==> src/rtl/fetch_stage_ctrl_if.sv <==
`default_nettype none
// ============================================================================
// Module  : fetch_stage_ctrl_if
// Brief   : Instruction-memory port between the fetch stage and the IMEM.
// Revision: 1.0
// ============================================================================
interface fetch_stage_ctrl_if;
    logic [31:0] imem_pc_o;
    logic        imem_enable_o;
    logic [31:0] imem_instruction_i;

    modport master (
        output imem_pc_o,
        output imem_enable_o,
        input  imem_instruction_i
    );

    modport slave (
        input  imem_pc_o,
        input  imem_enable_o,
        output imem_instruction_i
    );
endinterface
`default_nettype wire

==> src/rtl/fetch_stage_ctrl.sv <==
`default_nettype none
// ============================================================================
// Module  : fetch_stage_ctrl
// Brief   : IF control: PC, gated IMEM enable, response pairing, faults, count.
// Revision: 1.0
// ============================================================================
module fetch_stage_ctrl #(
    parameter logic [31:0] RESET_PC   = 32'h0000_0000,
    parameter int          IMEM_BYTES = 100,
    parameter int          CNT_W      = 32
) (
    input  logic                 clk,
    input  logic                 reset,
    input  logic                 stall_i,
    input  logic                 redirect_valid_i,
    input  logic [31:0]          redirect_pc_i,
    fetch_stage_ctrl_if.master   imem,
    output logic                 if_valid_o,
    output logic [31:0]          if_pc_o,
    output logic [31:0]          if_instruction_o,
    output logic                 fetch_fault_o,
    output logic [CNT_W-1:0]     fetch_count_o
);

    localparam logic [0:0]  S_RUN     = 1'b0;
    localparam logic [0:0]  S_FAULT   = 1'b1;
    localparam logic [31:0] C_LAST_PC = 32'(IMEM_BYTES - 4);

    logic [0:0]       r_state;
    logic [31:0]      r_pc;
    logic [31:0]      r_resp_pc;
    logic             r_valid;
    logic             r_fault;
    logic [CNT_W-1:0] r_count;

    logic w_run;
    logic w_in_range;
    logic w_enable;

    assign w_run      = (r_state == S_RUN);
    assign w_in_range = (r_pc <= C_LAST_PC);
    assign w_enable   = w_run & ~reset & ~stall_i & ~redirect_valid_i & w_in_range;

    always_ff @(posedge clk) begin
        if (reset) begin
            r_state   <= S_RUN;
            r_pc      <= RESET_PC;
            r_resp_pc <= 32'h0;
            r_valid   <= 1'b0;
            r_fault   <= 1'b0;
            r_count   <= '0;
        end else begin
            case (r_state)
                S_RUN: begin
                    if (redirect_valid_i) begin
                        // Redirect wins over stall; a misaligned target is fatal.
                        r_valid <= 1'b0;
                        if (redirect_pc_i[1:0] != 2'b00) begin
                            r_state <= S_FAULT;
                            r_fault <= 1'b1;
                        end else begin
                            r_pc <= redirect_pc_i;
                        end
                    end else if (stall_i) begin
                        r_valid <= r_valid;
                    end else if (!w_in_range) begin
                        r_valid <= 1'b0;
                        r_fault <= 1'b1;
                        r_state <= S_FAULT;
                    end else begin
                        r_resp_pc <= r_pc;
                        r_valid   <= 1'b1;
                        r_pc      <= r_pc + 32'd4;
                        if (r_count != {CNT_W{1'b1}}) begin
                            r_count <= r_count + 1'b1;
                        end
                    end
                end
                default: begin
                    // Only reset leaves FAULT.
                    r_valid <= 1'b0;
                    r_fault <= 1'b1;
                end
            endcase
        end
    end

    assign imem.imem_pc_o     = r_pc;
    assign imem.imem_enable_o = w_enable;
    assign if_valid_o         = r_valid;
    assign if_pc_o            = r_resp_pc;
    assign if_instruction_o   = imem.imem_instruction_i;
    assign fetch_fault_o      = r_fault;
    assign fetch_count_o      = r_count;

endmodule
`default_nettype wire

==> src/flat_wrapper.sv <==
// flat-port wrapper written by rule: the top's interface ports become plain ports
module fetch_stage_ctrl_flat 
#(
    parameter logic [31:0] RESET_PC   = 32'h0000_0000,
    parameter int          IMEM_BYTES = 100,
    parameter int          CNT_W      = 32
)
  (clk, reset, stall_i, redirect_valid_i, redirect_pc_i, if_valid_o, if_pc_o, if_instruction_o, fetch_fault_o, fetch_count_o, imem_imem_pc_o, imem_imem_enable_o, imem_imem_instruction_i);
  fetch_stage_ctrl_if imem_i ();
  input  logic clk;
  input  logic reset;
  input  logic stall_i;
  input  logic redirect_valid_i;
  input  logic [31:0] redirect_pc_i;
  output logic if_valid_o;
  output logic [31:0] if_pc_o;
  output logic [31:0] if_instruction_o;
  output logic fetch_fault_o;
  output logic [CNT_W-1:0] fetch_count_o;
  output wire logic [$bits(imem_i.imem_pc_o)-1:0] imem_imem_pc_o;
  output wire logic [$bits(imem_i.imem_enable_o)-1:0] imem_imem_enable_o;
  input wire logic [$bits(imem_i.imem_instruction_i)-1:0] imem_imem_instruction_i;
  assign imem_imem_pc_o = imem_i.imem_pc_o;
  assign imem_imem_enable_o = imem_i.imem_enable_o;
  assign imem_i.imem_instruction_i = imem_imem_instruction_i;
  fetch_stage_ctrl #(.RESET_PC(RESET_PC), .IMEM_BYTES(IMEM_BYTES), .CNT_W(CNT_W)) u_core (.clk(clk), .reset(reset), .stall_i(stall_i), .redirect_valid_i(redirect_valid_i), .redirect_pc_i(redirect_pc_i), .imem(imem_i), .if_valid_o(if_valid_o), .if_pc_o(if_pc_o), .if_instruction_o(if_instruction_o), .fetch_fault_o(fetch_fault_o), .fetch_count_o(fetch_count_o));
endmodule
==> config.mk <==
export PLATFORM = ihp-sg13g2
export DESIGN_NAME = fetch_stage_ctrl_flat
export DESIGN_NICKNAME = d
export VERILOG_FILES = /design/src/rtl/fetch_stage_ctrl_if.sv /design/src/rtl/fetch_stage_ctrl.sv /design/src/flat_wrapper.sv
export SDC_FILE = /design/constraint.sdc
export NUM_CORES = 1
export LEC_CHECK = 0
export BUFFER_PORTS_ARGS = -buffer_cell sg13g2_buf_2
export CORE_UTILIZATION = 45
export DETAILED_ROUTE_END_ITERATION = 10
export PLACE_DENSITY = 0.74
export RECOVER_POWER = 100
export SYNTH_ARGS = -nofsm -noshare
export SYNTH_HDL_FRONTEND = slang
export SYNTH_SLANG_ARGS = --single-unit
==> constraint.sdc <==
create_clock -name clk -period 3.01 [get_ports clk]
set_input_delay 0.301 -clock clk [delete_from_list [all_inputs] [get_ports clk]]
set_output_delay 0.301 -clock clk [all_outputs]
set_load 0.01 [all_outputs]
---- Word-level counts from Yosys, hierarchy flattened ----
Index checks and enable logic that the tools add are counted.
Widths: inputs -> output; s select.
word-level totals
  register bits ........................... 99
  input bits .............................. 68
  output and inout port bits .............. 131
cells by class
  $add $sub $neg .......................... 2
  magnitude comparators ................... 1
  equal/unequal tests ..................... 6
  mux-type cells .......................... 15
  bitwise operators ....................... 8
  reductions and logical operators ........ 7
operator list
  operator               number
  $mux 32                4
  $add 32x1->32 const B  1
  $add 32x3->32 const B  1
  $le 32x7->1 const B    1
  $ne 32x32->1 const B   1
  $mux 1                 11
  $reduce_and 4->1       2
  $ne 3x1->1 const B     2
  $reduce_and 5->1       1
  $and 1x1->1            4
  $not 1->1              4
  $reduce_bool 2->1      2
  $ne 3x2->1 const B     1
  $reduce_and 3->1       1
  $reduce_or 3->1        1
  $ne 2x1->1 const B     1
  $ne 2x2->1 const B     1

---- Logic depth before layout (Yosys ltp) ----
Gate-level depths: netlist (run 1).
  depth after elaboration ................. 5
  gate-level depth with buffers ........... 10

---- Least setup slack after synthesis (run 1) ----
Ideal clock, no wire load.
  kind .................................... in2reg
  from .................................... input port redirect_valid_i
  to ...................................... register u_core.r_count[28], in the netlist u_core.fetch_count_o[28]
  arrival ................................. 1444 ps
  path slack .............................. 1444 ps
  cell stages on the path ................. 10
  cell sequence ........................... buf_2 > or2_1 > buf_1 > nor2_1 > nand4_1 > buf_4 > or3_1 > buf_4 > nor4_2 > mux2_1
between the ends
  longest elaborated chain between the ends .. 2
ends and longest elaborated chain
  item                        RTL line                text
  start: declaration          flat_wrapper.sv:13      input logic redirect_valid_i;
  $not 1->1                   n/a
  $reduce_and 5->1 (no line)  n/a
  end signal: assignment      fetch_stage_ctrl.sv:75  r_count <= r_count + 1'b1;
  end: declaration            fetch_stage_ctrl.sv:34  logic [CNT_W-1:0] r_count;
No other way between the ends.
A chain may end at the register's enable or synchronous reset.

---- Worst setup path after layout (run 1) ----
  from .................................... register u_core.r_pc[3], in the netlist u_core.imem.imem_pc_o[3]
  to ...................................... output port imem_imem_enable_o
between the ends
  longest elaborated chain between the ends .. 2
ends and longest elaborated chain
  item                      RTL line                text
  start: declaration        fetch_stage_ctrl.sv:30  logic [31:0] r_pc;
  start signal: assignment  fetch_stage_ctrl.sv:62  r_pc <= redirect_pc_i;
  start signal: assignment  fetch_stage_ctrl.sv:73  r_pc <= r_pc + 32'd4;
  $le 32x7->1               fetch_stage_ctrl.sv:41  assign w_in_range = (r_pc <= C_LAST_PC);
  $and 1x1->1               fetch_stage_ctrl.sv:42  assign w_enable = w_run & ~reset & ~stall_i & ~redirect_valid_i & w_in_range;
  end: declaration          flat_wrapper.sv:21      output wire logic [$bits(imem_i.imem_enable_o)-1:0] imem_imem_enable_o;
No other way between the ends.

==> results of run 1 <==
==> synthesized netlist by cell type, types with 7 or more instances <==
| cell | instances | share of area, % |
|---|---|---|
| inv_1 | 17 | 1.0 |
| and2_1 | 33 | 3.3 |
| dfrbpq_1 | 99 | 54 |
| buf_1 | 54 | 4.4 |
| nand4_1 | 21 | 2.5 |
| xor2_1 | 16 | 2.6 |
| a221oi_1 | 9 | 1.5 |
| buf_2 | 8 | 0.81 |
| nor2b_1 | 9 | 0.91 |
| o21ai_1 | 18 | 1.8 |
| a21oi_1 | 37 | 3.7 |
| nor3_1 | 18 | 1.8 |
| nor2_1 | 51 | 4.1 |
| mux2_1 | 10 | 2.0 |
| a22oi_1 | 7 | 0.84 |
| nand3_1 | 36 | 3.6 |
| nand2_1 | 48 | 3.9 |
| nor4_1 | 11 | 1.3 |
| and3_1 | 7 | 0.99 |
==> critical path: cells and delay by family (launching register included) <==
kind	cells	cell delay [ns]
and+or+nand+nor	3	0.59
buffers and inverters	2	0.32
AOI/OAI and AO/OA	1	0.22
DFF	1	0.23
==> cells by family after synthesis <==
group                     count (synthesis)
and+or+nand+nor                         255
DFF                                      99
buffers and inverters                    84
AOI/OAI and AO/OA                        75
xor gates and xnor gates                 18
muxes                                    10
other                                     1
==> through the flow <==
step / power [mW] / area, um2 / worst slack [ns] / utilization [%]
2_1_floorplan: 1.94 / 9710 / 1.44 / -
3_3_place_gp: 1.98 / 10600 / 1.21 / 53.8
3_5_place_dp: 1.99 / 10600 / 1.15 / 53.8
4_1_cts: 3.21 / 11400 / 1.00 / 58.0
5_1_grt: 3.27 / 11200 / 0.870 / 57.0
6_report: 3.18 / 11200 / 1.05 / 57.0
==> worst max-delay path by stage <==
stage / endpoint / cells after the start / slack, ns
6_report: imem_imem_enable_o / 6 / 1.05
5_1_grt: imem_imem_enable_o / 6 / 0.87
4_1_cts: imem_imem_enable_o / 6 / 1.00
3_5_place_dp: u_core.imem.imem_pc_o[25]$_SDFFE_PP0P_ / 8 / 1.15
3_3_place_gp: u_core.imem.imem_pc_o[23]$_SDFFE_PP0P_ / 8 / 1.21
2_1_floorplan: u_core.fetch_count_o[28]$_SDFFE_PP0P_ / 10 / 1.44
==> final cells by class <==
class / count / share of cell area (%)
sequential: 99 / 43.1
multi-input combinational: 358 / 31.0
timing repair buffer: 168 / 11.4
clock buffer: 17 / 6.66
tie: 99 / 6.39
inverter: 17 / 0.823
clock inverter: 13 / 0.629
==> registers in the layout (all words and copies together), names as in the netlist <==
register               count
u_core.r_state             1
u_core.fetch_fault_o       1
u_core.fetch_count_o      32
u_core.if_valid_o          1
u_core.if_pc_o            32
u_core.imem.imem_pc_o     32
==> per-layer routing <==
layer / share of wire [%] / GRT usage, %
Metal4: 3.3 / 0.392
Metal3: 40 / 12.0
Metal5: 0 / 0
Metal2: 56 / 22.1
==> power by group <==
| part | switching, mW | total, mW | internal [mW] |
|---|---|---|---|
| combinational | 0.0951 | 0.146 | 0.0511 |
| clock | 0.406 | 1.21 | 0.808 |
| sequential | 0.0156 | 1.82 | 1.81 |
| total | 0.517 | 3.18 | 2.67 |
==> metrics, run 1 <==
Initial Utilization a little under half; setup TNS 0 ns; CP max FO 8; Startpoint Class flop; First-pass DRT Iterations 5; Placeable Area between 0.015 and 0.02 mm2; root buffer cell buf_8; hold violation count in the final report 0; Max Slew Vio Count 0; IO buf count 134; reg2reg end u_core.imem.imem_pc_o[25]$_SDFFE_PP0P_; reg-to-reg startpoint u_core.imem.imem_pc_o[3]$_SDFFE_PP0P_; Max VDD drop slightly below 5 mV; max-cap viol count 0; Layout Nets approximately 830; main combinational cell family by area after synthesis simple AND/OR/NAND/NOR gates; Multi-input gate area 0.00349 mm2; final WL 18900 um; most common cell after layout, fill and taps aside buf_1; mux cell area share after synthesis under 10%; Final ANT Viol Nets 0; Post CTS Setup Buffer Count 0; Reg area 0.00485 mm2; hold endpoint u_core.imem.imem_pc_o[10]$_SDFFE_PP0P_; Simple-Gate Fraction of Synth Area between 20% and 30%; CTS tree built; drt wl/cell between 20 and 25 um; Hold Path Depth 3; Cells after Synth 542; P&R area growth vs syn 25.0%; post-route clock period utilization 65.0%; GPL Wtd Cong approximately 0.5; latest clock arrival within the worst-skew pair roughly 0.3 ns; clk slew on worst S/H paths roughly 0.03 ns; Metal3 WL 7650 um; Synth Register Bits 99; slowest stage delay, CP between 0.2 and 0.3 ns; vias in the first global route 4303; final period demand of the worst path slightly below 2 ns; CP required 2.71 ns; main flop type after synthesis dfrbpq_1; worst-margin pin slew around 0.38 ns; share of cells above drive strength 1 6.61%; largest net degree at the start of global routing 17; Metal2 wire length about 11000 um; Die X between 150 and 200 um; post-synthesis sequential area ratio 53.9%; H-tree depth 4; first-pass GRT wire length just under 30000 um; clock sinks slightly below 100; Finished Layout Cells ~770; total CTS buffers 17; Syn. warnings 1; Worst path slowest cell nand4_1; I/O pins about 200; reg2reg setup slack about 1.1 ns; Synth cell types 31; leakage power roughly 580 nW; Synth Cell Area between 0.008 and 0.009 mm2; GR Overflow Total 0; class of the worst hold path primary input to flop; status complete, but fails checks; reg2reg path depth 8; DRC 0; Rows 37; routed vias 4269; die height approximately 180 um; Metal4 wire length approximately 630 um; commonest cells after routing, fill and taps aside buf_1, dfrbpq_1, tiehi, nor2_1, nand2_1; FILL cells between 1000 and 1500; n_diodes 0; crit-path cells or4_1 -> o21ai_1 -> nand4_1 -> buf_1 -> nor2_1 -> buf_1; final setup vio count 0; xor/xnor cell area share of the yosys netlist under 10%; Pwr Density roughly 280 mW/mm2; CP dominant cell by count buf_1; cts hold-fix bufs 0; DR iter-0 viols 247; Via density between 5 and 6; Critical Path Sink Type primary output; initial antenna violation count 0; tapcell count 0; Inst Count DP around 740; gr usage total 8.33%; WS Path Type flop to primary output; skew final ~0.0096 ns; worst setup path start u_core.imem.imem_pc_o[3]$_SDFFE_PP0P_; worst hold margin ~0.18 ns; RSZ-0062 raised after global routing no; max-fanout violation count 1; full die area 0.0311 mm2; Compound-Gate Fraction of Synth Area between 8 and 9%; CP arrival between 1.5 and 2 ns; failing checks max-fanout violations; DP HPWL between 15000 and 20000 um; min-delay src redirect_pc_i[10]; Bufs on Longest Clock Path 2; Fmax 0.511 GHz; cts repair resizes 0; Avg Cell Area, Syn 16.6 um2; Max-Slew Margin vs Limit between 80% and 90%
(Power assumes the default switching activity.)
==> run 2: changes to the inputs <==
Settings changed: ABC_AREA set to 1, PLACE_DENSITY 0.74 to 0.77.
Clock period 3.01 ns to 1.6 ns, I/O delays scaled along.
==> run 2 against run 1 <==
  * The flow finishes with violations (max-fanout violations, negative setup slack)
  * Cell count up 27%
  * Global-route usage up 1.5 points
  * Clock power increased by 89%
  * Critical path depth up 13
  * Synthesized cell count rose by 2.6%
  * Critical endpoint is now u_core.imem.imem_pc_o[31]$_SDFFE_PP0P_
  * Largest power group unchanged
  * Highest routed layer unchanged
==> metrics, run 2 <==
Final ANT Viol Nets 0; slowest stage delay, CP approximately 0.19 ns; final period demand of the worst path roughly 2.2 ns; Finished Layout Cells roughly 1000; CP dominant cell by count nor3_2; commonest cells after routing, fill and taps aside buf_1, tiehi, dfrbpq_1, buf_2, inv_1; Max VDD drop around 24 mV; post-route clock period utilization 136%; status complete, but fails checks; Critical Path Sink Type flop; Die X roughly 170 um; most common cell after layout, fill and taps aside buf_1; Synth cell types 29; WS Path Type flop to flop; class of the worst hold path primary input to flop; P&R area growth vs syn 51.7%; failing checks max-fanout violations, negative setup slack; synth top area cells dfrbpq_1, a21oi_1, and3_1; Metal3 WL a little under 9000 um; DR iter-0 viols slightly above 300; main flop type after synthesis dfrbpq_1; Pwr Density between 400 and 500 mW/mm2; clk slew on worst S/H paths about 0.03 ns; Startpoint Class flop; DP HPWL roughly 17000 um; most common cell in the synthesized netlist dfrbpq_1; CP required approximately 1.8 ns; placement-stage cell area about 0.011 mm2; I/O pins 199; pre-CTS setup slack -0.484 ns; Initial Utilization about 46%; Max-Slew Margin vs Limit 88.3%; worst-margin pin slew 0.293 ns; Inst Count DP between 800 and 900; routed vias 5138; post-synthesis sequential area ratio 55.2%; Via density 5.25; max-fanout violation count 1; Layout Nets 1034; GPL Wtd Cong between 0.5 and 0.6; Fmax 0.458 GHz; tapcell count 0; Top delay family on crit path simple AND/OR/NAND/NOR gates; final instance area roughly 0.013 mm2; CP max FO 4; clock sinks 99; Pwr Total a little over 6 mW; Metal2 wire length approximately 13000 um; DRC 0; root buffer cell buf_8; hold violation count in the final report 0; Synth top cells by count dfrbpq_1, inv_1, buf_1, nand2_1, nor2_1; Rows 36; final setup vio count 40; Syn. warnings 1; Avg Cell Area, Syn between 15 and 20 um2; drt wl/cell around 23 um; Final WS setup -0.583 ns; die height about 170 um; DR top layer Metal4; gr usage total about a tenth; First-pass DRT Iterations 5; crit-path cells nand2_2 -> inv_1 -> nand4_1 -> buf_2 -> nor3_2 -> nand4_1 -> nor3_2 -> nand4_1 -> nor3_2 -> nand4_1 -> buf_2 -> nor3_2 -> nand3_1 -> nor3_2 -> nand2_1 -> nand2_1 -> nand3_1 -> nand2_2 -> a21oi_2; max-cap viol count 0; post-synth top area share a little under three fifths; largest net degree at the start of global routing 17; vias in the first global route between 5000 and 6000; first-pass GRT wire length 34200 um; RSZ-0062 raised after global routing yes; latest clock arrival within the worst-skew pair 0.30 ns; Max Slew Vio Count 0; Synth Register Bits roughly 100; area leader, netlist dfrbpq_1; WP buf/inv 3; worst hold margin 0.0450 ns; post-layout util just over 70%; leakage power between 400 and 500 nW; Worst path slowest cell dfrbpq_2; CP arrival about 2.4 ns; share of cells above drive strength 1 23.7%; total CTS buffers 17; Cells after Synth approximately 560; Placeable Area 0.0189 mm2; GR Overflow Total 0; setup TNS -9.03 ns; Metal4 wire length about 1200 um; skew final approximately 0.012 ns; Bufs on Longest Clock Path 2; initial antenna violation count 0; final WL roughly 23000 um; n_diodes 0; Synth Cell Area around 0.009 mm2; H-tree depth 4; CTS tree built; IO buf count 134; full die area just over 0.03 mm2
run 2: cell types whose count changed in the layout (fill, tap and decap cells not counted), moves of 20 or more:
cell	delta
nor2_1	-27
inv_1	+27
nor3_2	+32
buf_1	+125
o21ai_1	+20
nand3_1	-27
and2_1	-31
nand2_2	+20
nor2_2	+27
buf_2	+42
and3_1	+23
run 2: final timing paths:
check / slack [ns] / cells past startpoint / start / to
max: -0.58 / 19 / u_core.imem.imem_pc_o[6]$_SDFFE_PP0P_ / u_core.imem.imem_pc_o[31]$_SDFFE_PP0P_
min reg2reg: 0.28 / 1 / u_core.if_pc_o[22]$_SDFFE_PP0P_ / u_core.if_pc_o[22]$_SDFFE_PP0P_
max reg2reg: -0.58 / 19 / u_core.imem.imem_pc_o[6]$_SDFFE_PP0P_ / u_core.imem.imem_pc_o[31]$_SDFFE_PP0P_
min: 0.04 / 3 / redirect_pc_i[12] / u_core.imem.imem_pc_o[12]$_SDFFE_PP0P_
run 2: logic make-up (layout without fill, tap and decap cells):
kind of cell / Yosys count / after routing / share of synthesized area, %
other: 1 / 99 / 0.0826
AND/OR/NAND/NOR: 222 / 222 / 22.8
XOR/XNOR: 8 / 8 / 1.32
flip-flops: 99 / 99 / 55.2
AO/OA/AOI/OAI: 103 / 103 / 11.5
buffers and inverters: 123 / 448 / 9.12
run 2: layout make-up:
class | count | area, um2
Timing Repair Buffer | 351 | 2940
Clock inverter | 13 | 70.8
Multi-Input combinational cell | 333 | 3560
Clock buffer | 19 | 764
Tie cell | 99 | 719
Inverter | 65 | 414
Sequential cell | 99 | 4860
Fill cell | 916 | 5610
run 2: worst register-to-register path, stage by stage (launching register included):
cell      delay, ns
dfrbpq_2       0.19
nand2_2        0.06
inv_1          0.05
nand4_1        0.14
buf_2          0.12
nor3_2         0.07
nand4_1        0.15
nor3_2         0.11
nand4_1        0.17
nor3_2         0.11
nand4_1        0.12
buf_2          0.11
nor3_2         0.08
nand3_1        0.12
nor3_2         0.15
nand2_1        0.09
nand2_1        0.06
nand3_1        0.09
nand2_2        0.05
a21oi_2        0.05
run 2: metal layers:
| layer | GRT usage (%) | vias to the layer above |
|---|---|---|
| Metal4 | 0.386 | 0 |
| Metal2 | 27.1 | 2297 |
| Metal3 | 13.3 | 212 |
| Metal1 | - | 2629 |
| Metal5 | 0 | - |
run 2: timing repair:
action                                  CTS  global route
setup buffers                            66            58
endpoints found under the setup margin   54            70
cloned                                    0             0
hold buffers                              0             0
resized for setup                        87            85
pin swaps                                32            37
run 2: where the power goes:
group          switching (mW)  total [mW]  internal, mW
registers              0.0213        3.46          3.43
logic                   0.270       0.462         0.192
clock network           0.756        2.29          1.53
==> run 3: changes to the inputs <==
--- a/config.mk
+++ b/config.mk
@@ -7,7 +7,5 @@
 export LEC_CHECK = 0
-export ABC_AREA = 1
 export BUFFER_PORTS_ARGS = -buffer_cell sg13g2_buf_2
-export CORE_UTILIZATION = 45
+export CORE_UTILIZATION = 30
 export DETAILED_ROUTE_END_ITERATION = 10
-export PLACE_DENSITY = 0.77
 export RECOVER_POWER = 100
==> constraint.sdc (replaced) <==
create_clock -name clk -period 1.6 [get_ports clk]
set_input_delay 0.32 -clock clk [delete_from_list [all_inputs] [get_ports clk]]
set_output_delay 0.32 -clock clk [all_outputs]
set_load 0.01 [all_outputs]
==> run 3 against run 2 <==
  * The run still ends with max-fanout violations, negative setup slack unresolved
  * Combinational power decreased by 26%
  * Cell count decreased by 16%
  * Setup slack improved by 0.57 ns
  * Critical path depth decreased by 13
  * Clock skew decreased by 0.0068 ns
  * Final area decreased by 11%
  * First-iteration DRC count decreased by 36%
  * Total power decreased by 2.7%
  * Hold slack improved by 0.15 ns
  * Utilization decreased by 30 points
  * Die area increased by 42%
  * Maximum frequency increased by 35%
  * Largest cell class unchanged
==> metrics, run 3 (synthesized netlist as in run 1, its figures left out) <==
gr usage total ~6.4%; status complete, but fails checks; worst-margin pin slew 0.302 ns; n_diodes 0; vias in the first global route between 4000 and 5000; First-pass DRT Iterations 4; total CTS buffers 17; class of the worst hold path primary input to flop; setup TNS -0.0144 ns; Fmax around 0.62 GHz; Placeable Area ~0.029 mm2; max-fanout violation count 1; cts hold-fix bufs 0; worst setup path start u_core.imem.imem_pc_o[29]$_SDFFE_PP0P_; RSZ-0062 raised after global routing yes; CP arrival about 1.3 ns; reg2reg setup slack 0.03 ns; Final WS setup -0.0144 ns; Layout Nets 877; reg2reg end u_core.fetch_count_o[28]$_SDFFE_PP0P_; Max Slew Vio Count 0; failing checks max-fanout violations, negative setup slack; commonest cells after routing, fill and taps aside buf_1, tiehi, dfrbpq_1, nor2_1, nand2_1; initial antenna violation count 0; routed vias between 4000 and 5000; die height roughly 210 um; post-layout util between 40% and 50%; DP HPWL 16400 um; Max VDD drop 11.5 mV; DRC 0; final period demand of the worst path about 1.6 ns; H-tree depth 4; min-delay src redirect_pc_i[10]; tapcell count 0; CTS tree built; reg2reg path depth 8; Pwr Total ~6 mW; final setup vio count 1; Die X 208 um; placement-stage cell area between 0.01 and 0.015 mm2; Startpoint Class flop; IO buf count around 130; GR Overflow Total 0; post-route clock period utilization 101%; WS Path Type flop to primary output; full die area between 0.04 and 0.05 mm2; P&R area growth vs syn 31.2%; Max-Slew Margin vs Limit a little under 90%; clk slew on worst S/H paths 0.03 ns; final WL a little over 20000 um; root buffer cell buf_8; Rows 45; reg-to-reg startpoint u_core.imem.imem_pc_o[29]$_SDFFE_PP0P_; latest clock arrival within the worst-skew pair roughly 0.30 ns; GPL Wtd Cong 0.512; CP max FO 2; Bufs on Longest Clock Path 2; Final ANT Viol Nets 0; hold violation count in the final report 0; first-pass GRT wire length 30700 um; CP endpoint imem_imem_enable_o; Via density between 5 and 6; I/O pins roughly 200; Initial Utilization between 30% and 40%; most common cell after layout, fill and taps aside buf_1; clock sinks roughly 100; worst hold margin 0.198 ns; skew final between 0.005 and 0.006 ns; CP required 1.28 ns; drt wl/cell around 25 um; max-cap viol count 0; Pwr Density between 500 and 600 mW/mm2; leakage power between 1000 and 1500 nW; Critical Path Sink Type primary output; DR iter-0 viols slightly below 200; final instance area between 0.01 and 0.015 mm2; share of cells above drive strength 1 slightly above 10%; largest net degree at the start of global routing 17
run 3: changes by cell type in the layout (fill, tap and decap cells not counted), moves of 27 or more:
cell,delta
inv_1,-27
buf_1,-94
nand3_1,+27
nor3_2,-30
buf_2,-32
and2_1,+31
run 3: worst min path at each step:
stage	to	cells past startpoint	slack [ns]
2_1_floorplan	u_core.if_pc_o[10]$_SDFFE_PP0P_	1	0.28
3_3_place_gp	u_core.if_pc_o[27]$_SDFFE_PP0P_	1	0.26
3_5_place_dp	u_core.if_pc_o[12]$_SDFFE_PP0P_	1	0.26
4_1_cts	u_core.imem.imem_pc_o[10]$_SDFFE_PP0P_	3	0.18
5_1_grt	u_core.imem.imem_pc_o[12]$_SDFFE_PP0P_	3	0.18
6_report	u_core.imem.imem_pc_o[10]$_SDFFE_PP0P_	3	0.20
run 3: through the flow:
step | setup WS, ns | std cells
2_1_floorplan | 0.0151 | 640
3_3_place_gp | 0.00247 | 778
3_5_place_dp | 0.0114 | 778
4_1_cts | -0.0235 | 814
5_1_grt | -0.138 | 820
6_report | -0.0144 | 820
run 3: worst max-delay path: stages, from the launching register on:
cell	delay (ns)
dfrbpq_1	0.20
nor4_2	0.17
and4_2	0.22
nand4_1	0.15
buf_4	0.12
nor2_2	0.06
buf_2	0.09
run 3: where the power goes:
group | switching, mW | internal [mW]
clock | 0.763 | 1.52
combinational | 0.209 | 0.133
sequential | 0.0166 | 3.40
total | 0.989 | 5.05
run 3: final cells by class:
type / instances / area [um2]
fillers: 1920 / 17600
flip-flops and latches: 99 / 4850
multi-input cells: 358 / 3570
repair buffers: 217 / 1760
clock buffers: 17 / 749
tie cells: 99 / 719
inverters: 17 / 92.5
clock inverters: 13 / 70.8
run 3: what timing repair did:
action	4_1_cts	5_1_grt
pin swaps	3	13
hold endpoints to repair	0	0
gates cloned	0	0
setup endpoints to repair	3	52
gates resized for setup	8	23
setup buffers	6	9
run 3: layer usage:
metal	vias up	share of wire, %	wire, um	GRT usage [%]
Metal1	2365	-	-	-
Metal2	2011	54	10900	16.2
Metal3	62	44	8910	9.86
Metal4	2	2.4	484	0.102
Metal5	-	0.034	7	0
